===== config.mk =====
export PLATFORM = asap7
export DESIGN_NAME = mux4_arb_flat
export DESIGN_NICKNAME = d
export VERILOG_FILES = /design/src/rtl/mux_arb_pkg.sv /design/src/rtl/mux4_arb_if.sv /design/src/rtl/mux4_arb_mux4.sv /design/src/rtl/mux4_arb.sv /design/src/flat_wrapper.sv
export SDC_FILE = /design/constraint.sdc
export NUM_CORES = 1
export LEC_CHECK = 0
export ABC_AREA = 1
export ABC_CLOCK_PERIOD_IN_PS = 380
export BUFFER_PORTS_ARGS = -buffer_cell BUFx4_ASAP7_75t_R
export CAP_MARGIN = 20
export CORE_AREA = 0.5 0.5 7.2 9
export CORNER = BC
export DETAILED_ROUTE_END_ITERATION = 7
export DIE_AREA = 0 0 7.7 9.5
export MAX_ROUTING_LAYER = M5
export PLACE_DENSITY_LB_ADDON = 0.12
export SYNTH_ARGS = -nofsm -noshare
export SYNTH_HDL_FRONTEND = slang
export SYNTH_SLANG_ARGS = --single-unit

===== constraint.sdc =====
# times in ps, capacitances in fF
create_clock -name clk -period 380 [get_ports clk]
set_input_delay 57 -clock clk [delete_from_list [all_inputs] [get_ports clk]]
set_output_delay 57 -clock clk [all_outputs]
set_load 1 [all_outputs]

===== src/rtl/mux_arb_pkg.sv =====
// Shared types and constants for the 4-way burst arbiter and its data-path mux.
// The round-robin search helper lives here so the arbiter top stays FSM-only.
package mux_arb_pkg;

    localparam int NUM_REQ = 4;
    localparam int SEL_W   = 2;

    typedef enum logic {
        IDLE = 1'b0,
        BUSY = 1'b1
    } state_t;

    // First requester with req high, searching ptr, ptr+1, ... wrapping modulo NUM_REQ.
    function automatic logic [SEL_W-1:0] rr_pick(
        input logic [NUM_REQ-1:0] req,
        input logic [SEL_W-1:0]   ptr
    );
        logic [SEL_W-1:0] pick;
        logic [SEL_W-1:0] idx;
        logic             found;
        pick  = ptr;
        found = 1'b0;
        for (int i = 0; i < NUM_REQ; i++) begin
            idx = ptr + SEL_W'(i);
            if (!found && req[idx]) begin
                pick  = idx;
                found = 1'b1;
            end
        end
        return pick;
    endfunction

endpackage


===== src/rtl/mux4_arb_if.sv =====
// Requester/downstream bundle of the 4-way arbiter. The arbiter uses the slave
// view; whoever drives requests and consumes s uses the master view.
interface mux4_arb_if #(
    parameter int WIDTH = 8
);
    import mux_arb_pkg::*;

    logic [NUM_REQ-1:0] req;
    logic [WIDTH-1:0]   e0;
    logic [WIDTH-1:0]   e1;
    logic [WIDTH-1:0]   e2;
    logic [WIDTH-1:0]   e3;
    logic               s_ready;
    logic [NUM_REQ-1:0] gnt;
    logic [SEL_W-1:0]   sel;
    logic               en;
    logic [WIDTH-1:0]   s;
    logic               s_valid;

    modport master (
        output req, e0, e1, e2, e3, s_ready,
        input  gnt, sel, en, s, s_valid
    );

    modport slave (
        input  req, e0, e1, e2, e3, s_ready,
        output gnt, sel, en, s, s_valid
    );

endinterface


===== src/rtl/mux4_arb_mux4.sv =====
// Gated 4:1 data mux: s follows the selected input while en is high, else zero.
module mux4
    import mux_arb_pkg::*;
#(
    parameter int WIDTH = 8
) (
    input  logic             en,
    input  logic [SEL_W-1:0] sel,
    input  logic [WIDTH-1:0] e0,
    input  logic [WIDTH-1:0] e1,
    input  logic [WIDTH-1:0] e2,
    input  logic [WIDTH-1:0] e3,
    output logic [WIDTH-1:0] s
);

    always_comb begin
        s = '0;
        if (en) begin
            case (sel)
                2'd0:    s = e0;
                2'd1:    s = e1;
                2'd2:    s = e2;
                default: s = e3;
            endcase
        end
    end

endmodule


===== src/rtl/mux4_arb.sv =====
// Round-robin 4-way burst arbiter: grants one requester for up to MAX_BURST beats,
// then always drops to IDLE for one cycle before the next arbitration.
module mux4_arb
    import mux_arb_pkg::*;
#(
    parameter int WIDTH     = 8,
    parameter int MAX_BURST = 4
) (
    input  logic       clk,
    input  logic       rst,
    mux4_arb_if.slave  bus
);

    localparam logic [7:0] LAST_BEAT = 8'(MAX_BURST - 1);

    state_t           state_reg, state_next;
    logic [SEL_W-1:0] sel_reg, sel_next;
    logic [SEL_W-1:0] ptr_reg, ptr_next;
    logic [7:0]       beat_reg, beat_next;
    logic             en;
    logic             s_valid;
    logic             xfer;

    assign en      = (state_reg == BUSY);
    assign s_valid = en && bus.req[sel_reg];
    assign xfer    = s_valid && bus.s_ready;

    always_ff @(posedge clk) begin
        if (rst) begin
            state_reg <= IDLE;
            sel_reg   <= '0;
            ptr_reg   <= '0;
            beat_reg  <= '0;
        end else begin
            state_reg <= state_next;
            sel_reg   <= sel_next;
            ptr_reg   <= ptr_next;
            beat_reg  <= beat_next;
        end
    end

    always_comb begin
        state_next = state_reg;
        sel_next   = sel_reg;
        ptr_next   = ptr_reg;
        beat_next  = beat_reg;
        case (state_reg)
            IDLE: begin
                if (|bus.req) begin
                    sel_next   = rr_pick(bus.req, ptr_reg);
                    beat_next  = '0;
                    state_next = BUSY;
                end
            end
            BUSY: begin
                if (xfer) begin
                    beat_next = beat_reg + 8'd1;
                end
                // A final-beat transfer and a dropped request both release; either way ptr advances.
                if ((xfer && (beat_reg == LAST_BEAT)) || !bus.req[sel_reg]) begin
                    state_next = IDLE;
                    ptr_next   = sel_reg + SEL_W'(1);
                end
            end
            default: state_next = IDLE;
        endcase
    end

    generate
        for (genvar gi = 0; gi < NUM_REQ; gi++) begin : g_gnt
            assign bus.gnt[gi] = en && (sel_reg == SEL_W'(gi));
        end
    endgenerate

    assign bus.sel     = sel_reg;
    assign bus.en      = en;
    assign bus.s_valid = s_valid;

    mux4 #(
        .WIDTH (WIDTH)
    ) u_mux4 (
        .en  (en),
        .sel (sel_reg),
        .e0  (bus.e0),
        .e1  (bus.e1),
        .e2  (bus.e2),
        .e3  (bus.e3),
        .s   (bus.s)
    );

endmodule


===== src/flat_wrapper.sv =====
// flat-port wrapper written by rule: the top's interface ports become plain ports
module mux4_arb_flat import mux_arb_pkg::*;
#(
    parameter int WIDTH     = 8,
    parameter int MAX_BURST = 4
)
  (clk, rst, bus_req, bus_e0, bus_e1, bus_e2, bus_e3, bus_s_ready, bus_gnt, bus_sel, bus_en, bus_s, bus_s_valid);
  mux4_arb_if #(.WIDTH(WIDTH)) bus_i ();
  input  logic clk;
  input  logic rst;
  input wire logic [$bits(bus_i.req)-1:0] bus_req;
  input wire logic [$bits(bus_i.e0)-1:0] bus_e0;
  input wire logic [$bits(bus_i.e1)-1:0] bus_e1;
  input wire logic [$bits(bus_i.e2)-1:0] bus_e2;
  input wire logic [$bits(bus_i.e3)-1:0] bus_e3;
  input wire logic [$bits(bus_i.s_ready)-1:0] bus_s_ready;
  output wire logic [$bits(bus_i.gnt)-1:0] bus_gnt;
  output wire logic [$bits(bus_i.sel)-1:0] bus_sel;
  output wire logic [$bits(bus_i.en)-1:0] bus_en;
  output wire logic [$bits(bus_i.s)-1:0] bus_s;
  output wire logic [$bits(bus_i.s_valid)-1:0] bus_s_valid;
  assign bus_i.req = bus_req;
  assign bus_i.e0 = bus_e0;
  assign bus_i.e1 = bus_e1;
  assign bus_i.e2 = bus_e2;
  assign bus_i.e3 = bus_e3;
  assign bus_i.s_ready = bus_s_ready;
  assign bus_gnt = bus_i.gnt;
  assign bus_sel = bus_i.sel;
  assign bus_en = bus_i.en;
  assign bus_s = bus_i.s;
  assign bus_s_valid = bus_i.s_valid;
  mux4_arb #(.WIDTH(WIDTH), .MAX_BURST(MAX_BURST)) u_core (.clk(clk), .rst(rst), .bus(bus_i));
endmodule

Word level (Yosys, flattened, before mapping)
Index checks and enable logic that the tools add are counted.
- output and inout port bits: 16
- bits in latches: 0
- flip-flop bits (word level): 13
- word-level logic and storage cells: 71
- ROM bits: 0
- memory bits (writable): 0
- memories kept: 0
- bits of input ports: 39
- div/mod/pow operators: 0
- equality and inequality tests: 6
- bitwise gates (word level): 1
- shift operators: 0
- $mul: 0
- muxes and demuxes: 30
- $add $sub $neg: 5
- reduce and logical (&&, ||, !) cells: 20
- magnitude comparators: 5
- operators by type and width (kind ; number):
    $mux W8 ; 3
    $pmux W8 S3 ; 1
    $mux W1 ; 16
    $pmux W8 S2 ; 1
    $lt A2 B3 Y1 const B ; 5
    $bmux W1 S2 ; 5
    $logic_and A1 B1 Y1 ; 10
    $add A8 B1 Y8 const B ; 1
    $eq A8 B2 Y1 const B ; 1
    $mux W2 ; 3
    $reduce_and A2 Y1 ; 3
    $add A2 B1 Y2 const B ; 2
    $add A2 B2 Y2 const B ; 2
    $eq A2 B2 Y1 const B ; 2
    $logic_not A1 Y1 ; 4
    $reduce_or A4 Y1 ; 1
    $eq A2 B1 Y1 const B ; 1
    $logic_not A2 Y1 ; 1
    $ne A2 B1 Y1 const B ; 1
    $ne A2 B2 Y1 const B ; 1
    $pmux W1 S2 ; 1
    $logic_or A1 B1 Y1 ; 1
    $not A1 Y1 ; 1

Longest topological paths before layout
Gate-level depths: netlist of run 1.
- depth after elaboration: 18
- gate-level depth with buffers: 10

Cells and area by module
A second synthesis of run 1 with hierarchy kept.
- cells, all modules: 222
- area total of the unflattened synthesis: 24.276 sq um
- by module, submodules not included (module ; instances ; cells each ; area each (sq um)):
    mux4_arb ; 1 ; 149 ; 17.234
    mux4 ; 1 ; 73 ; 7.042

Worst setup path before layout of run 1
OpenSTA, ideal clock, no wires.
- path type: register -> register
- start point: register u_core.sel_reg[1] (netlist: u_core.bus.sel[1])
- end point: register u_core.beat_reg[1]
- setup time: 15.2 ps
- cell stages (with the launch flop): 9
- setup slack: 173.1 ps
- arrival time: 191.7 ps
- cell sequence: DFFHQNx1 -> NAND2x2 -> OAI22x1 -> OAI21x1 -> NOR2x2 -> NOR2x2 -> INVx6 -> NAND2x1 -> AND3x2
- cells in the longest elaborated chain, start to end: 6
- RTL lines (what ; line ; text):
    start: declaration ; mux4_arb.sv:17 ; logic [SEL_W-1:0] sel_reg, sel_next;
    start signal: assignment ; mux4_arb.sv:36 ; sel_reg <= sel_next;
    $bmux W1 S2 ; mux4_arb.sv:25 ; assign s_valid = en && bus.req[sel_reg];
    $mux W1 (implied by the code) ; mux4_arb.sv:25 ;
    $logic_and A1 B1 Y1 ; mux4_arb.sv:25 ;
    $logic_and A1 B1 Y1 ; mux4_arb.sv:26 ; assign xfer = s_valid && bus.s_ready;
    $ne A2 B2 Y1 (no line) ; -- ;
    $reduce_and A2 Y1 (no line) ; -- ;
    end signal: assignment ; mux4_arb.sv:38 ; beat_reg <= beat_next;
    end: declaration ; mux4_arb.sv:19 ; logic [7:0] beat_reg, beat_next;
Every way passes these cells. The select of a mux whose other input is x is not followed.
A chain may end at the register's enable or synchronous reset.

Final worst setup path of run 1
- start point: register u_core.sel_reg[1] (netlist: u_core.bus.sel[1])
- end point: output port bus_s[2]
- cells in the longest elaborated chain, start to end: 3
- elaborated cells on any way between the ends: 5
- those cells by class: 2 x eq/ne; 2 x mux; 1 x reduce/logical
- RTL lines (what ; line ; text):
    $eq A2 B2 Y1 (tied with other cells) ; mux4_arb_mux4.sv:19 ; case (sel)
    $pmux W8 S3 (*) ; mux4_arb_mux4.sv:19 ;
    $mux W8 (*) ; mux4_arb_mux4.sv:18 ; if (en) begin
    end: declaration ; flat_wrapper.sv:20 ; output wire logic [$bits(bus_i.s)-1:0] bus_s;
Mark *: on every way between the ends. The rest lies on a longest branch, timed or not.

==> metrics.txt, run 1 <==
worst path bufs/invs 3; Worst Path Arrival 212 ps; fraction of layout cells with a size suffix above 1 0.392; M3 wire length about 230 µm; Worst VDD drop around 2.3 mV; RR Endpoint u_core.bus.sel[0]; Worst Setup End Kind output pin; Worst Hold Launch rst; FFs w/ async S/R, synth 0; # resized after CTS 0; PD cells 9730 mW/mm²; Levels on crit path 6; period utilization 0.708; CP peak stage delay 61 ps; GRT Total Usage 0.104; Cells after Synth a little under 200; Setup crit start kind flop; final wirelength 454 µm; Max-cap violations 0; Synth Register Bits 13; post-layout minimum cycle time 269 ps; global-route wire length before repair 744 µm; diodes inserted 0; Reg clk slew, reported paths 20 ps; actual slew at the worst max-slew pin ~96 ps; hold_ws 41.8 ps; Synth warnings 1; Final Skew 2.51 ps; switching share of power 0.416; Vias/cell 5.69; Reg2Reg Setup Slack 146 ps; Post-Syn Area approximately 22 µm²; Clk network pwr share 0.166; Internal Power between 150 and 200 µW; Synth area leaders DFFHQNx1 (17%), NOR2x1 (10%), AOI21x1 (8.3%); post-synthesis adder-cell area fraction 0; Final GP Congestion 0.557; Worst path slowest cell DFFHQNx1; simple-gate area share of the yosys netlist 0.344; Clock Sinks 13; WL M4 roughly 18 µm; Top delay family on crit path flip-flops; Final Slew Violations 0; TritonCTS clock tree done; CP cell instances INVx4, NAND2x1, INVx1, AO22x1, OA21x2, BUFx4; max FFs per register 8; maximum number of pins on one net before global-route repair 17; Site Rows 31; PortBufs 54; end point of the critical path bus_s[2]; clock tree root buffer cell BUFx2; fmax 3.72 GHz; number of setup buffers added after CTS 0; # setup viols final 0; critical setup path kind flop to output pin; most common cell after layout, fill and taps aside BUFx4; Bufs on Longest Clock Path 2; most frequent cells in the layout BUFx4 (54), INVx1 (28), NOR2x1 (26), NAND2x1 (19), AOI21x1 (16); Synth Area per Inst 0.113 µm²; P&R area growth vs syn 31.2%; Yosys cell types 33; Syn Nets 237; hpwl dp about 380 µm; CTS Buf Count 3; DRC 0; Register-to-Register Path Depth 9; Gate power share 0.583; cts hold-fix bufs 0; Req. time, crit path 323 ps; crit-path max FO 7; gr ovfl total 0; HP Class primary input to flop; M2 WL 173 µm; Leak 17.9 nW; largest family of logic cells by synthesized area simple AND/OR/NAND/NOR gates; CP startpoint u_core.bus.sel[1]; max_slew headroom 0.701; H-tree depth 1; sequential share of the synthesized area 0.169; Yosys top cell by area DFFHQNx1; vias in the first global route 1724; Clk Latency, worst-skew pair 32 ps; Final ANT Viol Nets 0; Starting Density 0.403; number of detailed-route iterations in the first pass 2; status completed; post-synthesis xor/xnor area fraction 0.0502; final hold violation count 0; compound-cell area share of the yosys netlist 0.327; Psw 119 µW; initial DRC count 29; Synth Flop Type DFFHQNx1; via count 1774; reg-to-reg startpoint u_core.ptr_reg[0]; drt wl/cell 1.46 µm; setup TNS 0 ps; Vert. Die Dim 9.50 µm; die width 7.70 µm; top cell type's share of synthesized area 0.169; Ports 55; Sequential Power Share 0.251; Core Region 55.6 µm²; die footprint about 73 µm²; RSZ-0062 raised after global routing false; Max Used Layer M5; nets 290
## power by group through the flow
stage / registers, mW / clock network (mW) / logic, mW
floorplan: 0.0651 / 0 / 0.139
global placement: 0.0742 / 0 / 0.167
detailed placement: 0.0741 / 0 / 0.167
CTS: 0.0721 / 0.0477 / 0.168
global route: 0.0726 / 0.0493 / 0.174
finish: 0.0719 / 0.0475 / 0.166
## stage by stage
step / setup slack [ps] / std cells / utilization / total power [mW] / instance area (µm²)
after CTS: 111 / 312 / 0.528 / 0.287 / 29.4
after floorplan: 173 / 198 / - / 0.204 / 22.4
after global routing: 104 / 312 / 0.528 / 0.296 / 29.4
final: 111 / 312 / 0.528 / 0.286 / 29.4
after global placement: 144 / 308 / 0.520 / 0.241 / 28.9
after detailed placement: 142 / 308 / 0.520 / 0.241 / 28.9
## final cells by class
cell class	count	area, µm²
flip-flops and latches	13	3.79
repair buffers	54	5.51
fillers	343	26.2
well taps	62	1.81
clock buffers	4	0.452
multi-input cells	146	16.1
inverters	33	1.66
## how the worst min path moves through the flow
stage	endpoint	slack, ps	cells past startpoint
2_1_floorplan	u_core.beat_reg[4]	45	2
3_3_place_gp	u_core.beat_reg[4]	46	2
3_5_place_dp	u_core.beat_reg[4]	47	2
4_1_cts	u_core.ptr_reg[0]	42	2
5_1_grt	u_core.ptr_reg[0]	41	2
6_report	u_core.ptr_reg[0]	42	2
## cells in the mapped netlist (all sizes together), types with 2 or more instances
cell type,instances
NOR3,3
OR2,3
INV,33
NAND2,23
OA21,11
NAND3,6
OAI21,14
AND3,3
DFFHQN,13
OAI22,2
AO21,13
NOR2,29
XOR2,6
AO22,7
AOI21,16
BUF,6
AND2,4
## cell families (layout without fill, tap and decap cells)
group                  Yosys count  after routing
flip-flops                      13             13
AO/OA/AOI/OAI                   65             65
buffers and inverters           39             91
XOR/XNOR                         7              7
AND/OR/NAND/NOR                 74             74
## worst reg2reg max path, stage by stage (launching register included)
cell,delay (ps)
DFFHQNx1,75
INVx1,39
NAND2x1,17
AOI21x1,13
NOR2x1,14
INVx1,13
NOR2x1,11
OA21x2,18
XOR2x2,19
AOI21x1,9
## per-layer routing
| layer | vias up | track usage |
|---|---|---|
| M6 | 0 | - |
| M3 | 73 | 0.171 |
| M2 | 899 | 0.168 |
| M1 | 753 | - |
| M7 | - | - |
| M4 | 49 | 0.0203 |
| M5 | 0 | 0.0278 |
Power figures use the tool's default switching activity.
==> inputs of run 2 (changes only) <==
- ABC_CLOCK_PERIOD_IN_PS: 380 -> 251
- clock period: 380 -> 251 ps (I/O delays scaled with it)
==> run 2 against run 1 <==
  * Critical endpoint is now bus_s[3]
  * Worst setup slack worse by 96 ps
  * Die area unchanged
  * Sequential power grew 42%
  * Total power rose by 53%
  * Sequential share of layout area about the same
  * Count of clock-buffer cells in the layout stayed put
  * Highest routed layer unchanged
  * Register-to-register slack worse by 100 ps
  * Combinational power increased by 60%
  * Worst hold slack worse by 18 ps
  * Non-clock buffer count rose by 3
  * Critical path type unchanged
==> metrics.txt, run 2 (synthesis gave the netlist of run 1 again) <==
CP peak stage delay 55 ps (-5 ps); Final ANT Viol Nets 0 (unchanged); vias in the first global route 1840 (+6.7%); Register-to-Register Path Depth 7 (-2); Vias/cell 5.66 (-0.39%); initial DRC count 15 (-48%); Vert. Die Dim 9.50 µm (unchanged); Ports 55 (unchanged); HP Class primary input to flop; Worst Setup End Kind output pin; Post-Layout Cell Count 315 (+0.96%); most frequent cells in the layout BUFx4 (54), INVx1 (28), NOR2x1 (26), NAND2x1 (19), AOI21x1 (16); Max-cap violations 0 (unchanged); reg-to-reg startpoint u_core.ptr_reg[1]; most common cell after layout, fill and taps aside BUFx4; max FFs per register 8 (unchanged); DRC 0 (unchanged); RR Endpoint u_core.bus.sel[1]; hpwl dp 399 µm (+3.9%); die width 7.70 µm (unchanged); final wirelength 457 µm (+0.66%); RSZ-0062 raised after global routing false; drt wl/cell 1.45 µm (-0.30%); TritonCTS clock tree done; Site Rows 31 (unchanged); number of detailed-route iterations in the first pass 2 (unchanged); critical setup path kind flop to output pin; GRT Total Usage 0.108 (+0.00360); Leak 18.3 nW (+2.0%); P&R area growth vs syn 32.5%; status completed; M2 WL 170 µm (-1.7%); final hold violation count 0 (unchanged); nets 293 (+1.0%); PortBufs 54 (unchanged); H-tree depth 1 (unchanged); Setup crit start kind flop; placed instance count 311 (+0.97%); Worst path slowest cell DFFHQNx2; end point of the critical path bus_s[3]; Starting Density 0.403 (unchanged); Req. time, crit path 213 ps (-110 ps); setup TNS 0 ps (unchanged); # setup viols final 0 (unchanged); cts hold-fix bufs 0 (unchanged); gr ovfl total 0 (unchanged); Final GP Congestion 0.558 (about the same); Worst VDD drop 2.92 mV (+28%); Final Slew Violations 0 (unchanged); period utilization 0.941; diodes inserted 0 (unchanged); CTS Buf Count 3 (unchanged); actual slew at the worst max-slew pin 58.1 ps (-37.5 ps); max_slew headroom 0.818 (+0.117); Clk Latency, worst-skew pair 31 ps (about the same); global-route wire length before repair 766 µm (+3.0%); maximum number of pins on one net before global-route repair 17 (unchanged); M3 wire length 227 µm (+0.89%); via count 1784 (+0.56%); CP startpoint u_core.bus.sel[1]; Bufs on Longest Clock Path 2 (unchanged); crit-path max FO 7 (unchanged); die footprint 73.2 µm² (unchanged); clock tree root buffer cell BUFx2; PD cells 14700 mW/mm² (+51%); Worst Path Arrival 198 ps (-14 ps); CP cell instances INVx4, NAND2x1, INVx1, AO22x1, OA21x2, BUFx4; Worst Hold Launch rst; fraction of layout cells with a size suffix above 1 0.407 (+0.0151); Clock Sinks 13 (unchanged); hold_ws 23.3 ps (-18.5 ps); fmax 4.24 GHz; Final Skew 2.38 ps (-0.129 ps); Reg clk slew, reported paths 19 ps (about the same); Reg2Reg Setup Slack 42 ps (-104 ps); post-layout minimum cycle time 236 ps; WL M4 17 µm (-5.6%); Core Region 55.6 µm² (unchanged); Layout Utilization 0.533 (+0.00524)
==> run 2: worst min path at each step <==
stage                     cells past startpoint  slack (ps)                 end
after floorplan                               2          45       u_core.bus.en
after global placement                        2          47  u_core.beat_reg[4]
after detailed placement                      2          46  u_core.beat_reg[4]
after CTS                                     2          23   u_core.ptr_reg[1]
after global routing                          2          23  u_core.beat_reg[3]
final                                         2          23   u_core.ptr_reg[1]
==> run 2: repair_timing <==
item                                    CTS  global route
endpoints found under the setup margin    0             3
setup buffers                             0             0
gates resized for setup                   0             2
==> run 2: area by class of cell <==
type,instances,area (µm²)
clock buffer,4,0.452
tap,62,1.81
inverter,33,1.66
fill,339,25.9
sequential,13,3.82
timing repair buffer,57,5.77
multi-input combinational,146,16.1
==> run 2: through the flow <==
step / instance area [µm²] / power (mW) / worst slack, ps
2_1_floorplan: 22.4 / 0.309 / 44.1
3_3_place_gp: 29.2 / 0.372 / 35.0
3_5_place_dp: 29.2 / 0.371 / 32.3
4_1_cts: 29.6 / 0.439 / 7.25
5_1_grt: 29.7 / 0.453 / 7.43
6_report: 29.7 / 0.437 / 14.9
==> run 2: per-layer routing <==
metal  global-route usage  up-vias  share of wire
M1                      -      759              -
M2                  0.168      899           0.37
M3                  0.178       75           0.50
M4                 0.0191       51          0.037
M5                 0.0357        0          0.090
M6                      -        0              0
M7                      -        -              0
==> run 2: worst max-delay path: cells and delay by family, from the launching register on <==
kind | cells | cell delay, ps
buf+inv | 3 | 52
flops | 1 | 55
simple gates | 1 | 18
compound gates | 2 | 41
==> run 2: report_power, final <==
group | switching [mW] | internal, mW | leakage (nW)
clock network | 0.0272 | 0.0428 | 0.359
registers | 0.0133 | 0.0888 | 2.21
logic | 0.140 | 0.125 | 15.7
==> inputs of run 3 (changes only) <==
==> constraint.sdc (replaced) <==
# times in ps, capacitances in fF
create_clock -name clk -period 251 [get_ports clk]
set_input_delay 37.65 -clock clk [delete_from_list [all_inputs] [get_ports clk]]
set_output_delay 37.65 -clock clk [all_outputs]
set_load 2 [all_outputs]
==> run 3 against run 2 <==
  * Worst setup slack got worse by 8.0 ps
  * First-iteration DRC count increased by 67%
  * Maximum frequency decreased by 3.3%
  * Global-route usage increased by 0.15 points
  * Sequential share of layout area about the same
  * Non-clock buffer count unchanged
  * Clock skew decreased by 0.66 ps
  * Die area unchanged
  * Critical path depth decreased by 1
  * Total power decreased by 4.2%
  * Clock power decreased by 34%
  * Utilization decreased by 0.34 points
  * Largest power group unchanged
  * Highest routed layer unchanged
==> metrics.txt, run 3 (synthesis gave the netlist of run 1 again) <==
status completed; max FFs per register 8 (unchanged); Clock Sinks 13 (unchanged); Leak 18.0 nW (-1.5%); die width 7.70 µm (unchanged); PortBufs 54 (unchanged); fmax 4.10 GHz (-3.3%); Core Region 55.6 µm² (unchanged); period utilization 0.973 (+0.0318); M3 wire length 235 µm (+3.5%); Worst Path Arrival 206 ps (+8 ps); area taken by flip-flops and latches 3.79 µm² (-0.76%); CP peak stage delay 61 ps (+6 ps); multi-input logic area 16.1 µm² (unchanged); Fillers 352 (+3.8%); Final ANT Viol Nets 0 (unchanged); end point of the critical path bus_s[0]; critical setup path kind flop to output pin; Vias/cell 5.74 (+1.3%); WL M4 21 µm (+24%); CTS Buf Count 3 (unchanged); CP cell instances NAND2x1, INVx1, AO22x1, OA21x2, BUFx4; Reg clk slew, reported paths 17 ps (-2 ps); setup TNS 0 ps (unchanged); vias in the first global route 1811 (-1.6%); initial DRC count 25 (+10); hpwl dp 400 µm (+0.25%); DRC 0 (unchanged); final hold violation count 0 (unchanged); Req. time, crit path 213 ps (about the same); TritonCTS clock tree done; die footprint 73.2 µm² (unchanged); Final Skew 1.72 ps (-0.663 ps); # resized after CTS 0 (unchanged); Levels on crit path 5 (-1); M2 WL 173 µm (+1.8%); final wirelength 467 µm (+2.2%); Max-cap violations 0 (unchanged); Final GP Congestion 0.555 (-0.48%); Final Slew Violations 0 (unchanged); nets 293 (unchanged); # setup viols final 0 (unchanged); P&R area growth vs syn 31.7%; number of detailed-route iterations in the first pass 3 (+1); Ports 55 (unchanged); Setup crit start kind flop; max_slew headroom 0.809 (-0.00966); via count 1808 (+1.3%); most frequent cells in the layout BUFx4 (54), INVx1 (28), NOR2x1 (26), NAND2x1 (19), AOI21x1 (16); Worst VDD drop 2.39 mV (-18%); post-layout minimum cycle time 244 ps (+7.99 ps); actual slew at the worst max-slew pin 61.2 ps (+3.09 ps); Register-to-Register Path Depth 8 (+1); Bufs on Longest Clock Path 2 (unchanged); CP startpoint u_core.bus.sel[0]; reg-to-reg startpoint u_core.bus.sel[0]; cts hold-fix bufs 0 (unchanged); RSZ-0062 raised after global routing false; drt wl/cell 1.48 µm (+2.2%); Vert. Die Dim 9.50 µm (unchanged); crit-path max FO 7 (unchanged); GRT Total Usage 0.109 (+0.00147); Worst Setup End Kind output pin; HP Class primary input to flop; Reg2Reg Setup Slack 36 ps (-6 ps); gr ovfl total 0 (unchanged); PD cells 14200 mW/mm² (-3.6%); Worst path slowest cell DFFHQNx1; Site Rows 31 (unchanged); total power 419 µW (-4.2%); Starting Density 0.403 (unchanged); clock tree root buffer cell BUFx2; Clk Latency, worst-skew pair 30 ps (about the same); RR Endpoint u_core.beat_reg[3]; diodes inserted 0 (unchanged); maximum number of pins on one net before global-route repair 17 (unchanged); global-route wire length before repair 772 µm (+0.78%); H-tree depth 1 (unchanged); Top delay family on crit path flip-flops; number of setup buffers added after CTS 0 (unchanged); worst path bufs/invs 2 (-1); most common cell after layout, fill and taps aside BUFx4; fraction of layout cells with a size suffix above 1 0.399 (-0.00791)
run 3: cell types whose count changed in the layout (fill, tap and decap cells not counted):
cell / previous run / this run
BUFx12: 1 / 0
DFFHQNx1: 11 / 13
BUFx2: 3 / 4
DFFHQNx2: 2 / 0
run 3: report_power, final:
group | switching (mW) | leakage, nW | internal (mW)
Clock | 0.0252 | 0.174 | 0.0212
Sequential | 0.0132 | 2.13 | 0.0881
Combinational | 0.146 | 15.7 | 0.126
Total | 0.184 | 18.0 | 0.235
run 3: layout make-up:
cell class | count | area share
inverters | 33 | 0.0564
clock buffers | 4 | 0.00990
flip-flops and latches | 13 | 0.129
well taps | 62 | 0.0614
multi-input cells | 146 | 0.548
repair buffers | 57 | 0.196
run 3: stage by stage:
| step | util | instance area [µm²] | instances | hold WS, ps | worst slack (ps) |
|---|---|---|---|---|---|
| 2_1_floorplan | - | 22.4 | 198 | 44.7 | 42.7 |
| 3_3_place_gp | 0.525 | 29.2 | 311 | 47.2 | 34.9 |
| 3_5_place_dp | 0.525 | 29.2 | 311 | 47.1 | 32.4 |
| 4_1_cts | 0.530 | 29.5 | 315 | 24.2 | 7.09 |
| 5_1_grt | 0.530 | 29.5 | 315 | 23.9 | 0.175 |
| 6_report | 0.530 | 29.5 | 315 | 24.5 | 6.89 |
run 3: per-layer routing:
metal / vias up / part of all wire / track usage
M7: - / 0 / -
M6: 0 / 0 / -
M5: 0 / 0.077 / 0.0351
M4: 53 / 0.045 / 0.0197
M3: 77 / 0.50 / 0.176
M2: 919 / 0.37 / 0.176
M1: 759 / - / -
run 3: worst min-delay path by stage:
| stage | start | end | slack (ps) | cells past startpoint |
|---|---|---|---|---|
| final | rst | u_core.ptr_reg[1] | 24 | 2 |
| after global placement | u_core.beat_reg[4] | u_core.beat_reg[4] | 47 | 2 |
| after detailed placement | u_core.beat_reg[4] | u_core.beat_reg[4] | 47 | 2 |
| after global routing | rst | u_core.ptr_reg[0] | 24 | 2 |
| after floorplan | rst | u_core.bus.en | 45 | 2 |
| after CTS | rst | u_core.ptr_reg[1] | 24 | 2 |
run 3: worst reg2reg max path: stages, from the launching register on:
cell and delay, ps:
DFFHQNx1 61, NAND2x1 32, OAI22x1 17, OAI21x1 18, NOR2x2 15, NOR2x2 22
INVx6 14, OR2x2 20, AOI21x1 8
